==> src/rtl/exp1_pkg.sv <==
// Shared constants for the exp1 lookup block.
// Widths and the default truth table live here.
package exp1_pkg;

    localparam logic [15:0] DEFAULT_TRUTH_TABLE = 16'hFE00;
    localparam int IDX_W = 4;
    localparam int RISE_W = 8;
    localparam int CNT_W = 4;

    typedef logic [IDX_W-1:0] idx_t;
    typedef logic [RISE_W-1:0] rise_t;
    typedef logic [CNT_W-1:0] cnt_t;

endpackage

==> src/rtl/exp1_stab_filter.sv <==
// Stability filter: strobes once idx has held for FILTER_LEN edges.
// qual_idx is the registered sample that the strobe qualifies.
module exp1_stab_filter
    import exp1_pkg::*;
#(
    parameter int FILTER_LEN = 3
) (
    input  logic clk,
    input  logic rst,
    input  idx_t idx,
    output idx_t qual_idx,
    output logic strobe
);

    localparam cnt_t LEN = cnt_t'(FILTER_LEN);

    idx_t idx_q;
    idx_t idx_d;
    cnt_t cnt_q;
    cnt_t cnt_d;

    always_comb begin
        idx_d = idx;
        cnt_d = cnt_q;
        if (idx != idx_q) begin
            cnt_d = '0;
        end else if (cnt_q != LEN) begin
            cnt_d = cnt_q + 1'b1;
        end
    end

    always_ff @(posedge clk) begin
        if (rst) begin
            idx_q <= '0;
            cnt_q <= '0;
        end else begin
            idx_q <= idx_d;
            cnt_q <= cnt_d;
        end
    end

    assign qual_idx = idx_q;
    assign strobe   = (cnt_q == LEN);

endmodule

==> src/rtl/exp1.sv <==
// Registered 16-entry lookup of {H,O,R,N} with a saturating rise counter.
// Define EXP1_FILTER_EN to gate S updates through the stability filter.
module exp1
    import exp1_pkg::*;
#(
    parameter logic [15:0] TRUTH_TABLE = DEFAULT_TRUTH_TABLE,
    parameter int          FILTER_LEN  = 3
) (
    input  logic  clk,
    input  logic  rst,
    input  logic  H,
    input  logic  O,
    input  logic  R,
    input  logic  N,
    output logic  S,
    output rise_t rise_count
);

    idx_t  idx;
    logic  s_q;
    logic  s_d;
    rise_t rise_q;
    rise_t rise_d;

    assign idx = {H, O, R, N};

`ifdef EXP1_FILTER_EN
    idx_t qual_idx;
    logic strobe;

    exp1_stab_filter #(
        .FILTER_LEN(FILTER_LEN)
    ) u_filt (
        .clk      (clk),
        .rst      (rst),
        .idx      (idx),
        .qual_idx (qual_idx),
        .strobe   (strobe)
    );

    always_comb begin
        s_d = s_q;
        if (strobe) begin
            s_d = TRUTH_TABLE[qual_idx];
        end
    end
`else
    logic [3:0] unused_flen;
    assign unused_flen = 4'(FILTER_LEN);

    always_comb begin
        s_d = TRUTH_TABLE[idx];
    end
`endif

    // Count only 0->1 edges of S; hold at all-ones rather than wrap.
    always_comb begin
        rise_d = rise_q;
        if (s_d && !s_q && (rise_q != '1)) begin
            rise_d = rise_q + 1'b1;
        end
    end

    always_ff @(posedge clk) begin
        if (rst) begin
            s_q    <= 1'b0;
            rise_q <= '0;
        end else begin
            s_q    <= s_d;
            rise_q <= rise_d;
        end
    end

    assign S          = s_q;
    assign rise_count = rise_q;

endmodule

==> config.mk <==
export PLATFORM = asap7
export DESIGN_NAME = exp1
export DESIGN_NICKNAME = d
export VERILOG_FILES = /design/src/rtl/exp1_pkg.sv /design/src/rtl/exp1_stab_filter.sv /design/src/rtl/exp1.sv
export SDC_FILE = /design/constraint.sdc
export NUM_CORES = 1
export LEC_CHECK = 0
export BUFFER_PORTS_ARGS = -buffer_cell BUFx4_ASAP7_75t_R
export CAP_MARGIN = 20
export CORE_AREA = 3 3 7.1 7.3
export CORNER = TC
export DETAILED_ROUTE_END_ITERATION = 16
export DIE_AREA = 0 0 10.1 10.3
export PLACE_DENSITY = 0.65
export SKIP_LAST_GASP = 1
export SLEW_MARGIN = 20
export SYNTH_ARGS = -nofsm -noshare
export SYNTH_HDL_FRONTEND = slang
export SYNTH_HIERARCHICAL = 1
export SYNTH_MINIMUM_KEEP_SIZE = 0
export SYNTH_SLANG_ARGS = --single-unit
==> constraint.sdc <==
# times in ps, capacitances in fF
create_clock -name clk -period 280 [get_ports clk]
set_input_delay 56 -clock clk [delete_from_list [all_inputs] [get_ports clk]]
set_output_delay 56 -clock clk [all_outputs]
set_load 1 [all_outputs]
==> results.py, run 1 <==
metrics = {
    "run_status": {
        "status": "completed",
    },
    "route": {
        "routed_wl_um": 137,
        "routed_antenna_nets": 0,
        "drc": 0,
        "initialDrtViolationCount": 18,
        "dr.pass1.iters": 2,
        "wire_per_inst_um": 1.40,
        "number_of_vias_in_the_routed_layout": 476,
        "viasPerCell": 4.86,
    },
    "global_route": {
        "m2_usage": 0.0328,
        "via_count_of_the_first_global_routing_pass": 476,
        "global_route_wire_length_before_repair_um": 221,
        "groute.usage.overall": 0.0180,
        "total_grt_overflow": 0,
        "top_usage_layer": "M2",
        "grt_start_max_net_pins": 8,
        "grt_m4_usage": 0.0220,
        "global_route.usage.m3": 0.0233,
    },
    "sta": {
        "worst_pin_slew_ps": 46.0,
        "final_period_minus_worst_setup_slack_ps": 239,
        "drv_slew": 0,
        "slew_headroom": 0.856,
        "hold_violations": 0,
        "maxClockFrequency_mhz": 4180,
        "finClkSkew_ps": 1.98,
        "grt_setup_unrepaired": "false",
        "final_setup_violation_count": 0,
        "finalSetupTns_ps": 0,
        "hold_ws_ps": 41.2,
        "finalCritPeriodShare": 0.854,
        "worst_slack_ps": 40.8,
    },
    "clock_tree": {
        "ctsRootBufferMaster": "BUFx2_ASAP7_75t_R",
        "clkSlewWorstSetupHoldPaths_ps": 17,
        "cts-buffers-inserted": 3,
        "cts-root-to-sink-buffers": 2,
        "cts.sink_count": 9,
        "ctsResizeCount": 0,
        "cts_hold_repair.buffers": 0,
        "tritoncts": "built",
        "clk-insertion-delay-late_ps": 38,
        "htreeDepth": 1,
        "postCtsSetupBuffers": 0,
    },
    "setup_path": {
        "critPathRequiredTime_ps": 316,
        "critPathLaunch": "rise_count[3]",
        "cpPeakStageDelay_ps": 66,
        "worstReg2RegStart": "rise_count[3]",
        "start_kind": "flop",
        "timing.critical_path.cells": "OR5x1, OR4x1, AO21x1, OA211x2",
        "critical_path.endpoint_type": "flop",
        "cp_num_buf_inv": 0,
        "cp.arrival_ps": 275,
        "cpLargestDelayFamily": "simple AND/OR/NAND/NOR gates",
        "critPathMaxFanout": 5,
        "worst_path_max_delay_cell": "DFFHQNx1_ASAP7_75t_R",
        "path_class": "flop to flop",
    },
    "synth": {
        "synth.yosys.warnings": 32,
        "postSynthNetCount": 56,
        "synth.cell_area_um2": 6.27,
        "cells_after_synth": 50,
        "synthDominantAreaCellType": "DFFHQNx1_ASAP7_75t_R",
        "ys_ff_latch": 9,
        "synth.yosys.seq_area_share": 0.419,
        "post_synth_num_cell_types": 17,
        "post_synth.cell_area_avg_um2": 0.125,
        "synth_area_leaders": "DFFHQNx1_ASAP7_75t_R, INVx1_ASAP7_75t_R, AO21x1_ASAP7_75t_R",
        "largest_family_of_logic_cells_by_synthesized_area": "simple AND/OR/NAND/NOR gates",
        "synth_compound_gate_area_share": 0.188,
        "synth_common_cells": "INVx1_ASAP7_75t_R, DFFHQNx1_ASAP7_75t_R, AO21x1_ASAP7_75t_R",
        "yosys.area_share.simple": 0.298,
        "netlist.area_leader.share": 0.419,
        "synth_adder_area_share": 0,
        "synth-main-ff-cell": "DFFHQNx1_ASAP7_75t_R",
        "synth_xor_xnor_area_share": 0.0256,
        "synth_async_sr_flop_share": 0,
        "synth.most_common_cell": "INVx1_ASAP7_75t_R",
    },
    "pwr": {
        "power.static_leakage_nw": 8.00,
        "p_seq_frac": 0.519,
        "sw_frac_of_total": 0.233,
        "share_comb_of_total_power": 0.133,
        "clockPowerShare": 0.347,
        "internal-power_w": 0.0000601,
        "switchingPower_w": 0.0000183,
        "power.ir.vdd_worst_v": 0.00228,
        "power.density_nw_per_um2": 8840,
    },
    "hold_path": {
        "hold_class": "input port to flop",
        "min-delay-start": "H",
    },
    "placed_design": {
        "gp_congestion": 0.438,
        "dp.final_hpwl_um": 122,
        "io_buffers": 14,
        "pre_cts_slack_ps": 37.7,
        "postPlaceCellArea_um2": 8.57,
    },
    "finish": {
        "finalNetCount": 75,
        "utilization": 0.540,
        "diodes": 0,
        "multi_input_comb_area_um2": 3.21,
        "n_fill_cell": 99,
        "share_of_layout_cells_above_drive_strength_1": 0.382,
        "layout.cell_area.non_filler_um2": 8.86,
        "syn_to_final_growth_pct": 41.4,
        "seq_area_um2": 2.62,
    },
    "job": {
        "cap_violations": 0,
    },
    "floorplanning": {
        "start_util": 0.382,
        "rows": 15,
        "io_pins": 15,
        "die_area_um2": 104,
        "std_cell_core_area_um2": 16.4,
        "die_width_um": 10.1,
        "die_h_um": 10.3,
    },
}
## routing by layer
metal | share of wire | wire length, µm
M7 | 0 | 0
M2 | 0.34 | 46
M3 | 0.34 | 46
M4 | 0.23 | 32
M5 | 0.080 | 11
M6 | 0 | 0
## cell usage in the layout (no fill, tap or decap)
| master | netlist | final |
|---|---|---|
| BUFx2_ASAP7_75t_R | 0 | 4 |
| OR4x1_ASAP7_75t_R | 1 | 1 |
| OR3x1_ASAP7_75t_R | 2 | 2 |
| OA211x2_ASAP7_75t_R | 3 | 3 |
| INVx1_ASAP7_75t_R | 10 | 10 |
| AND3x1_ASAP7_75t_R | 3 | 3 |
| DFFHQNx1_ASAP7_75t_R | 9 | 9 |
| OR5x1_ASAP7_75t_R | 1 | 1 |
| NOR3x1_ASAP7_75t_R | 2 | 2 |
| NAND2x1_ASAP7_75t_R | 3 | 3 |
| NOR2x1_ASAP7_75t_R | 3 | 3 |
| AO21x1_ASAP7_75t_R | 4 | 4 |
| AND4x1_ASAP7_75t_R | 1 | 1 |
| BUFx4_ASAP7_75t_R | 0 | 14 |
| AND2x2_ASAP7_75t_R | 3 | 3 |
| AOI21x1_ASAP7_75t_R | 2 | 2 |
| XNOR2x2_ASAP7_75t_R | 1 | 1 |
| OA21x2_ASAP7_75t_R | 1 | 1 |
| AO221x1_ASAP7_75t_R | 1 | 1 |
## flip-flops by register name, summed over array words and instances, names as in the netlist
signal      cells
rise_count      8
S               1
## power by group through the flow
stage / clock (W) / combinational [W] / sequential (W)
2_1_floorplan: 0 / 0.00000567 / 0.0000419
3_3_place_gp: 0 / 0.0000106 / 0.0000420
3_5_place_dp: 0 / 0.0000106 / 0.0000420
4_1_cts: 0.0000279 / 0.0000107 / 0.0000407
5_1_grt: 0.0000297 / 0.0000111 / 0.0000406
6_report: 0.0000272 / 0.0000105 / 0.0000407
## cell type report
type / instances / area share
Multi-Input combinational cell: 31 / 0.362
Sequential cell: 9 / 0.296
Timing Repair Buffer: 14 / 0.161
Tap cell: 30 / 0.0987
Inverter: 10 / 0.0493
Clock buffer: 4 / 0.0329
## kinds of logic after synthesis
logic type / Yosys count
AO/OA/AOI/OAI: 11
AND/OR/NAND/NOR: 19
XOR/XNOR: 1
flip-flops: 9
buffers and inverters: 10
## stage by stage
stage,total power (W),cells
finish,0.0000784,98
global route,0.0000815,98
CTS,0.0000793,98
detailed placement,0.0000526,94
global placement,0.0000526,94
floorplan,0.0000475,50
## final timing paths
check | end | slack, ps | depth (start not counted)
setup / recovery | rise_count[5] | 41 | 4
setup reg to reg | rise_count[5] | 41 | 4
hold reg to reg | rise_count[6] | 56 | 1
hold / removal | S | 41 | 2
## worst register-to-register path: cells and delay by family, from the launching register on
family | cells | stage delay [ps]
flip-flops | 1 | 66
AO/OA/AOI/OAI | 2 | 59
AND/OR/NAND/NOR | 2 | 111
Note: power is estimated with default switching activity, not from simulation.
==> inputs of run 2 (changes only) <==
--- a/config.mk
+++ b/config.mk
@@ -5,13 +5,13 @@
 export SDC_FILE = /design/constraint.sdc
 export NUM_CORES = 1
 export LEC_CHECK = 0
-export BUFFER_PORTS_ARGS = -buffer_cell BUFx4_ASAP7_75t_R
 export CAP_MARGIN = 20
 export CORE_AREA = 3 3 7.1 7.3
 export CORNER = TC
 export DETAILED_ROUTE_END_ITERATION = 16
 export DIE_AREA = 0 0 10.1 10.3
-export PLACE_DENSITY = 0.65
+export DONT_BUFFER_PORTS = 1
+export GPL_ROUTABILITY_DRIVEN = 0
 export SKIP_LAST_GASP = 1
 export SLEW_MARGIN = 20
 export SYNTH_ARGS = -nofsm -noshare
==> results.py, run 2 (synthesis gave the netlist of run 1 again) <==
metrics = {
    "placed_design": {
        "io_buffers": 0,
        "dp_cells": 80,
        "pre_cts_slack_ps": 40.6,
        "dp.final_hpwl_um": 117,
    },
    "global_route": {
        "grt_start_max_net_pins": 8,
        "global_route_wire_length_before_repair_um": 194,
        "via_count_of_the_first_global_routing_pass": 378,
        "total_grt_overflow": 0,
        "groute.usage.overall": 0.0163,
    },
    "setup_path": {
        "worst_reg_to_reg_path_cell_count": 4,
        "cpPeakStageDelay_ps": 66,
        "worst_path_max_delay_cell": "DFFHQNx1_ASAP7_75t_R",
        "critical_path.endpoint_type": "flop",
        "start_kind": "flop",
        "critPathMaxFanout": 5,
        "timing.critical_path.cells": "OR5x1, OR4x1, AO21x1, OA211x2",
        "cp.arrival_ps": 276,
        "path_class": "flop to flop",
        "critPathRequiredTime_ps": 316,
    },
    "finish": {
        "n_fill_cell": 99,
        "largest_register_ff_count": 8,
        "diodes": 0,
        "final_common_cell": "INVx1_ASAP7_75t_R",
        "finalNetCount": 61,
        "final_cells": 84,
        "share_of_layout_cells_above_drive_strength_1": 0.222,
        "syn_to_final_growth_pct": 18.6,
        "layout.cells.most_common_list": "INVx1_ASAP7_75t_R, DFFHQNx1_ASAP7_75t_R, AO21x1_ASAP7_75t_R, BUFx2_ASAP7_75t_R",
    },
    "clock_tree": {
        "htreeDepth": 1,
        "ctsRootBufferMaster": "BUFx2_ASAP7_75t_R",
        "ctsResizeCount": 0,
        "cts-buffers-inserted": 3,
        "cts.sink_count": 9,
        "clk-insertion-delay-late_ps": 39,
        "clkSlewWorstSetupHoldPaths_ps": 18,
        "cts-root-to-sink-buffers": 2,
        "tritoncts": "built",
        "cts_hold_repair.buffers": 0,
        "postCtsSetupBuffers": 0,
    },
    "hold_path": {
        "hold_class": "input port to flop",
        "whs_path_depth": 1,
    },
    "pwr": {
        "sw_frac_of_total": 0.235,
        "power.static_leakage_nw": 5.50,
        "p_seq_frac": 0.545,
        "switchingPower_w": 0.0000175,
        "power.density_nw_per_um2": 10000,
        "power.ir.vdd_worst_v": 0.00236,
        "internal-power_w": 0.0000571,
        "share_comb_of_total_power": 0.083,
        "clockPowerShare": 0.372,
    },
    "run_status": {
        "status": "completed",
    },
    "sta": {
        "worst_pin_slew_ps": 47.3,
        "finalCritPeriodShare": 0.857,
        "final_setup_violation_count": 0,
        "hold_ws_ps": 15.0,
        "hold_violations": 0,
        "finalSetupTns_ps": 0,
        "drv_slew": 0,
        "grt_setup_unrepaired": "false",
        "final_period_minus_worst_setup_slack_ps": 240,
        "slew_headroom": 0.852,
        "worst_slack_ps": 40.1,
        "finClkSkew_ps": 2.35,
        "maxClockFrequency_mhz": 4170,
    },
    "route": {
        "dr.pass1.iters": 3,
        "wire_per_inst_um": 1.61,
        "routed_wl_um": 135,
        "viasPerCell": 4.88,
        "initialDrtViolationCount": 7,
        "number_of_vias_in_the_routed_layout": 410,
        "routed_antenna_nets": 0,
        "drc": 0,
    },
    "floorplanning": {
        "rows": 15,
        "start_util": 0.382,
        "io_pins": 15,
        "die_width_um": 10.1,
        "die_h_um": 10.3,
        "std_cell_core_area_um2": 16.4,
        "die_area_um2": 104,
    },
    "job": {
        "cap_violations": 0,
    },
}
run 2: layer usage:
| metal | GRT usage | wire length [µm] | part of all wire |
|---|---|---|---|
| M4 | 0.0212 | 25 | 0.19 |
| M6 | 0 | 0 | 0 |
| M7 | 0 | 0 | 0 |
| M5 | 0.00874 | 7 | 0.052 |
| M2 | 0.0305 | 50 | 0.37 |
| M3 | 0.0224 | 51 | 0.38 |
run 2: stage by stage:
stage,total power [W],utilization,instance area [µm²]
floorplan,0.0000475,-,6.27
global placement,0.0000484,0.436,7.14
detailed placement,0.0000483,0.436,7.14
CTS,0.0000750,0.453,7.44
global route,0.0000768,0.453,7.44
finish,0.0000746,0.453,7.44
run 2: worst paths after layout:
check / startpoint / endpoint / slack (ps)
worst max-delay path: rise_count[3] / rise_count[5] / 40
worst min-delay path: H / S / 15
worst max register to register: rise_count[3] / rise_count[5] / 40
worst min register to register: rise_count[7] / rise_count[6] / 55
run 2: layout make-up:
type / count / area, µm² / area share
Clock buffer: 4 / 0.292 / 0.0392
Inverter: 10 / 0.437 / 0.0588
Multi-Input combinational cell: 31 / 3.21 / 0.431
Sequential cell: 9 / 2.62 / 0.353
Tap cell: 30 / 0.875 / 0.118
run 2: power by group through the flow:
stage / Sequential, W / Clock, W / Combinational [W]
floorplan: 0.0000419 / 0 / 0.00000567
global placement: 0.0000420 / 0 / 0.00000637
detailed placement: 0.0000420 / 0 / 0.00000631
CTS: 0.0000406 / 0.0000280 / 0.00000636
global route: 0.0000406 / 0.0000296 / 0.00000662
finish: 0.0000407 / 0.0000277 / 0.00000621
run 2: critical path, delay by kind of cell, from the launching register on:
family,cells,cell delay [ps]
AOI/OAI and AO/OA,2,59
DFF,1,66
and+or+nand+nor,2,111
==> inputs of run 3 (changes only) <==
--- a/config.mk
+++ b/config.mk
@@ -5,6 +5,7 @@
 export SDC_FILE = /design/constraint.sdc
 export NUM_CORES = 1
 export LEC_CHECK = 0
+export ABC_AREA = 1
 export CAP_MARGIN = 20
 export CORE_AREA = 3 3 7.1 7.3
 export CORNER = TC
@@ -12,6 +13,7 @@
 export DIE_AREA = 0 0 10.1 10.3
 export DONT_BUFFER_PORTS = 1
 export GPL_ROUTABILITY_DRIVEN = 0
+export PLACE_DENSITY = 0.71
 export SKIP_LAST_GASP = 1
 export SLEW_MARGIN = 20
 export SYNTH_ARGS = -nofsm -noshare
==> results.py, run 3 <==
metrics = {
    "clock_tree": {
        "htreeDepth": 1,
        "cts-root-to-sink-buffers": 2,
        "clk-insertion-delay-late_ps": 39,
        "cts.sink_count": 9,
        "tritoncts": "built",
        "cts_hold_repair.buffers": 0,
        "cts-buffers-inserted": 3,
        "clkSlewWorstSetupHoldPaths_ps": 19,
        "ctsResizeCount": 0,
        "ctsRootBufferMaster": "BUFx2_ASAP7_75t_R",
        "postCtsSetupBuffers": 0,
    },
    "sta": {
        "hold_violations": 0,
        "final_period_minus_worst_setup_slack_ps": 216,
        "maxClockFrequency_mhz": 4630,
        "finalCritPeriodShare": 0.771,
        "slew_headroom": 0.786,
        "grt_setup_unrepaired": "false",
        "worst_pin_slew_ps": 68.4,
        "finalSetupTns_ps": 0,
        "finClkSkew_ps": 2.18,
        "final_setup_violation_count": 0,
        "drv_slew": 0,
    },
    "global_route": {
        "groute.usage.overall": 0.0203,
        "grt_start_max_net_pins": 11,
        "total_grt_overflow": 0,
        "via_count_of_the_first_global_routing_pass": 536,
        "global_route_wire_length_before_repair_um": 253,
    },
    "placed_design": {
        "io_buffers": 0,
        "postPlaceCellArea_um2": 9.49,
        "dp.final_hpwl_um": 140,
        "dp_cells": 98,
    },
    "floorplanning": {
        "io_pins": 15,
        "start_util": 0.530,
        "die_h_um": 10.3,
        "rows": 15,
        "die_area_um2": 104,
        "die_width_um": 10.1,
        "std_cell_core_area_um2": 16.4,
    },
    "pwr": {
        "power.density_nw_per_um2": 7840,
        "power.static_leakage_nw": 7.07,
        "share_comb_of_total_power": 0.106,
        "clockPowerShare": 0.367,
        "sw_frac_of_total": 0.267,
        "internal-power_w": 0.0000562,
        "p_seq_frac": 0.527,
        "power.ir.vdd_worst_v": 0.00144,
        "switchingPower_w": 0.0000205,
    },
    "synth": {
        "synth.most_common_cell": "INVx1_ASAP7_75t_R",
        "post_synth_num_cell_types": 18,
        "netlist.area_leader.share": 0.302,
        "post_synth.cell_area_avg_um2": 0.126,
        "ys_ff_latch": 9,
        "synth_common_cells": "INVx1_ASAP7_75t_R, DFFHQNx1_ASAP7_75t_R, AOI21x1_ASAP7_75t_R, NAND2x1_ASAP7_75t_R, NOR2x1_ASAP7_75t_R",
        "synth_area_leaders": "DFFHQNx1_ASAP7_75t_R, AOI21x1_ASAP7_75t_R, OAI21x1_ASAP7_75t_R",
        "postSynthNetCount": 75,
        "synth_async_sr_flop_share": 0,
        "cells_after_synth": 69,
        "synth.yosys.warnings": 32,
        "synthDominantAreaCellType": "DFFHQNx1_ASAP7_75t_R",
        "synth.yosys.seq_area_share": 0.302,
        "synth.cell_area_um2": 8.69,
        "synth-main-ff-cell": "DFFHQNx1_ASAP7_75t_R",
    },
    "setup_path": {
        "critical_path.endpoint_type": "flop",
        "timing.reg2reg.setup_slack_ps": 64,
        "start_kind": "flop",
        "critPathRequiredTime_ps": 307,
        "critPathLaunch": "rise_count[0]",
        "cp.arrival_ps": 243,
        "critPathMaxFanout": 6,
        "path_class": "flop to flop",
        "worstReg2RegStart": "rise_count[0]",
    },
    "job": {
        "cap_violations": 0,
    },
    "finish": {
        "finalNetCount": 79,
        "final_cells": 102,
        "layout.cells.most_common_list": "INVx1_ASAP7_75t_R, DFFHQNx1_ASAP7_75t_R, AOI21x1_ASAP7_75t_R, NOR2x1_ASAP7_75t_R, NAND2x1_ASAP7_75t_R",
        "largest_register_ff_count": 8,
        "share_of_layout_cells_above_drive_strength_1": 0.250,
        "utilization": 0.596,
        "final_common_cell": "INVx1_ASAP7_75t_R",
        "layout.cell_area.non_filler_um2": 9.78,
        "diodes": 0,
        "syn_to_final_growth_pct": 12.6,
    },
    "route": {
        "drc": 0,
        "route.m3.wl_um": 77,
        "dr.pass1.iters": 2,
        "m4RoutedLength_um": 19,
        "number_of_vias_in_the_routed_layout": 518,
        "routed_antenna_nets": 0,
        "routed_wl_um": 161,
        "wire_per_inst_um": 1.58,
        "wl_m2_um": 50,
        "viasPerCell": 5.08,
        "initialDrtViolationCount": 16,
    },
    "hold_path": {
        "min-delay-start": "rst",
        "hold_class": "input port to flop",
    },
    "run_status": {
        "status": "completed",
    },
}
run 3: per-layer routing:
layer  global-route usage  vias to the layer above  share of wire
M6                      0                        0              0
M1                      -                      216              -
M4                 0.0169                       14           0.12
M3                 0.0386                       27           0.48
M7                      0                        -              0
M2                 0.0305                      261           0.31
M5                 0.0148                        0          0.093
run 3: worst max-delay path: stages, from the launching register on:
cell and delay (ps):
DFFHQNx1_ASAP7_75t_R 72, NOR2x2_ASAP7_75t_R 30, NAND2x2_ASAP7_75t_R 24, NOR3x2_ASAP7_75t_R 26, NOR2x2_ASAP7_75t_R 24, NAND2x1_ASAP7_75t_R 13
AOI21x1_ASAP7_75t_R 12
run 3: final cells by class:
type	instances	area, µm²
clock buffer	4	0.292
fill	98	6.62
inverter	15	0.714
multi-input combinational	44	5.28
sequential	9	2.62
tap	30	0.875
run 3: worst paths after layout:
| check | to | cells after the start |
|---|---|---|
| setup / recovery | rise_count[6] | 6 |
| hold / removal | rise_count[3] | 1 |
| setup reg to reg | rise_count[6] | 6 |
| hold reg to reg | rise_count[7] | 1 |
run 3: metrics by stage:
stage	power [W]	hold WS (ps)	worst slack [ps]
finish	0.0000767	8.09	64.0
global route	0.0000799	4.48	57.2
CTS	0.0000772	7.29	65.1
detailed placement	0.0000500	52.4	61.9
global placement	0.0000500	52.2	65.6
floorplan	0.0000500	55.1	71.6
run 3: power by group through the flow:
stage	clock network (W)	registers, W	logic [W]
2_1_floorplan	0	0.0000417	0.00000837
3_3_place_gp	0	0.0000417	0.00000823
3_5_place_dp	0	0.0000418	0.00000828
4_1_cts	0.0000285	0.0000404	0.00000829
5_1_grt	0.0000311	0.0000403	0.00000856
6_report	0.0000282	0.0000404	0.00000814
run 3: logic make-up after synthesis:
group,count (synthesis),synth area share
flip-flops,9,0.302
AND/OR/NAND/NOR,26,0.344
XOR/XNOR,3,0.0554
AO/OA/AOI/OAI,15,0.208
buffers and inverters,16,0.0906
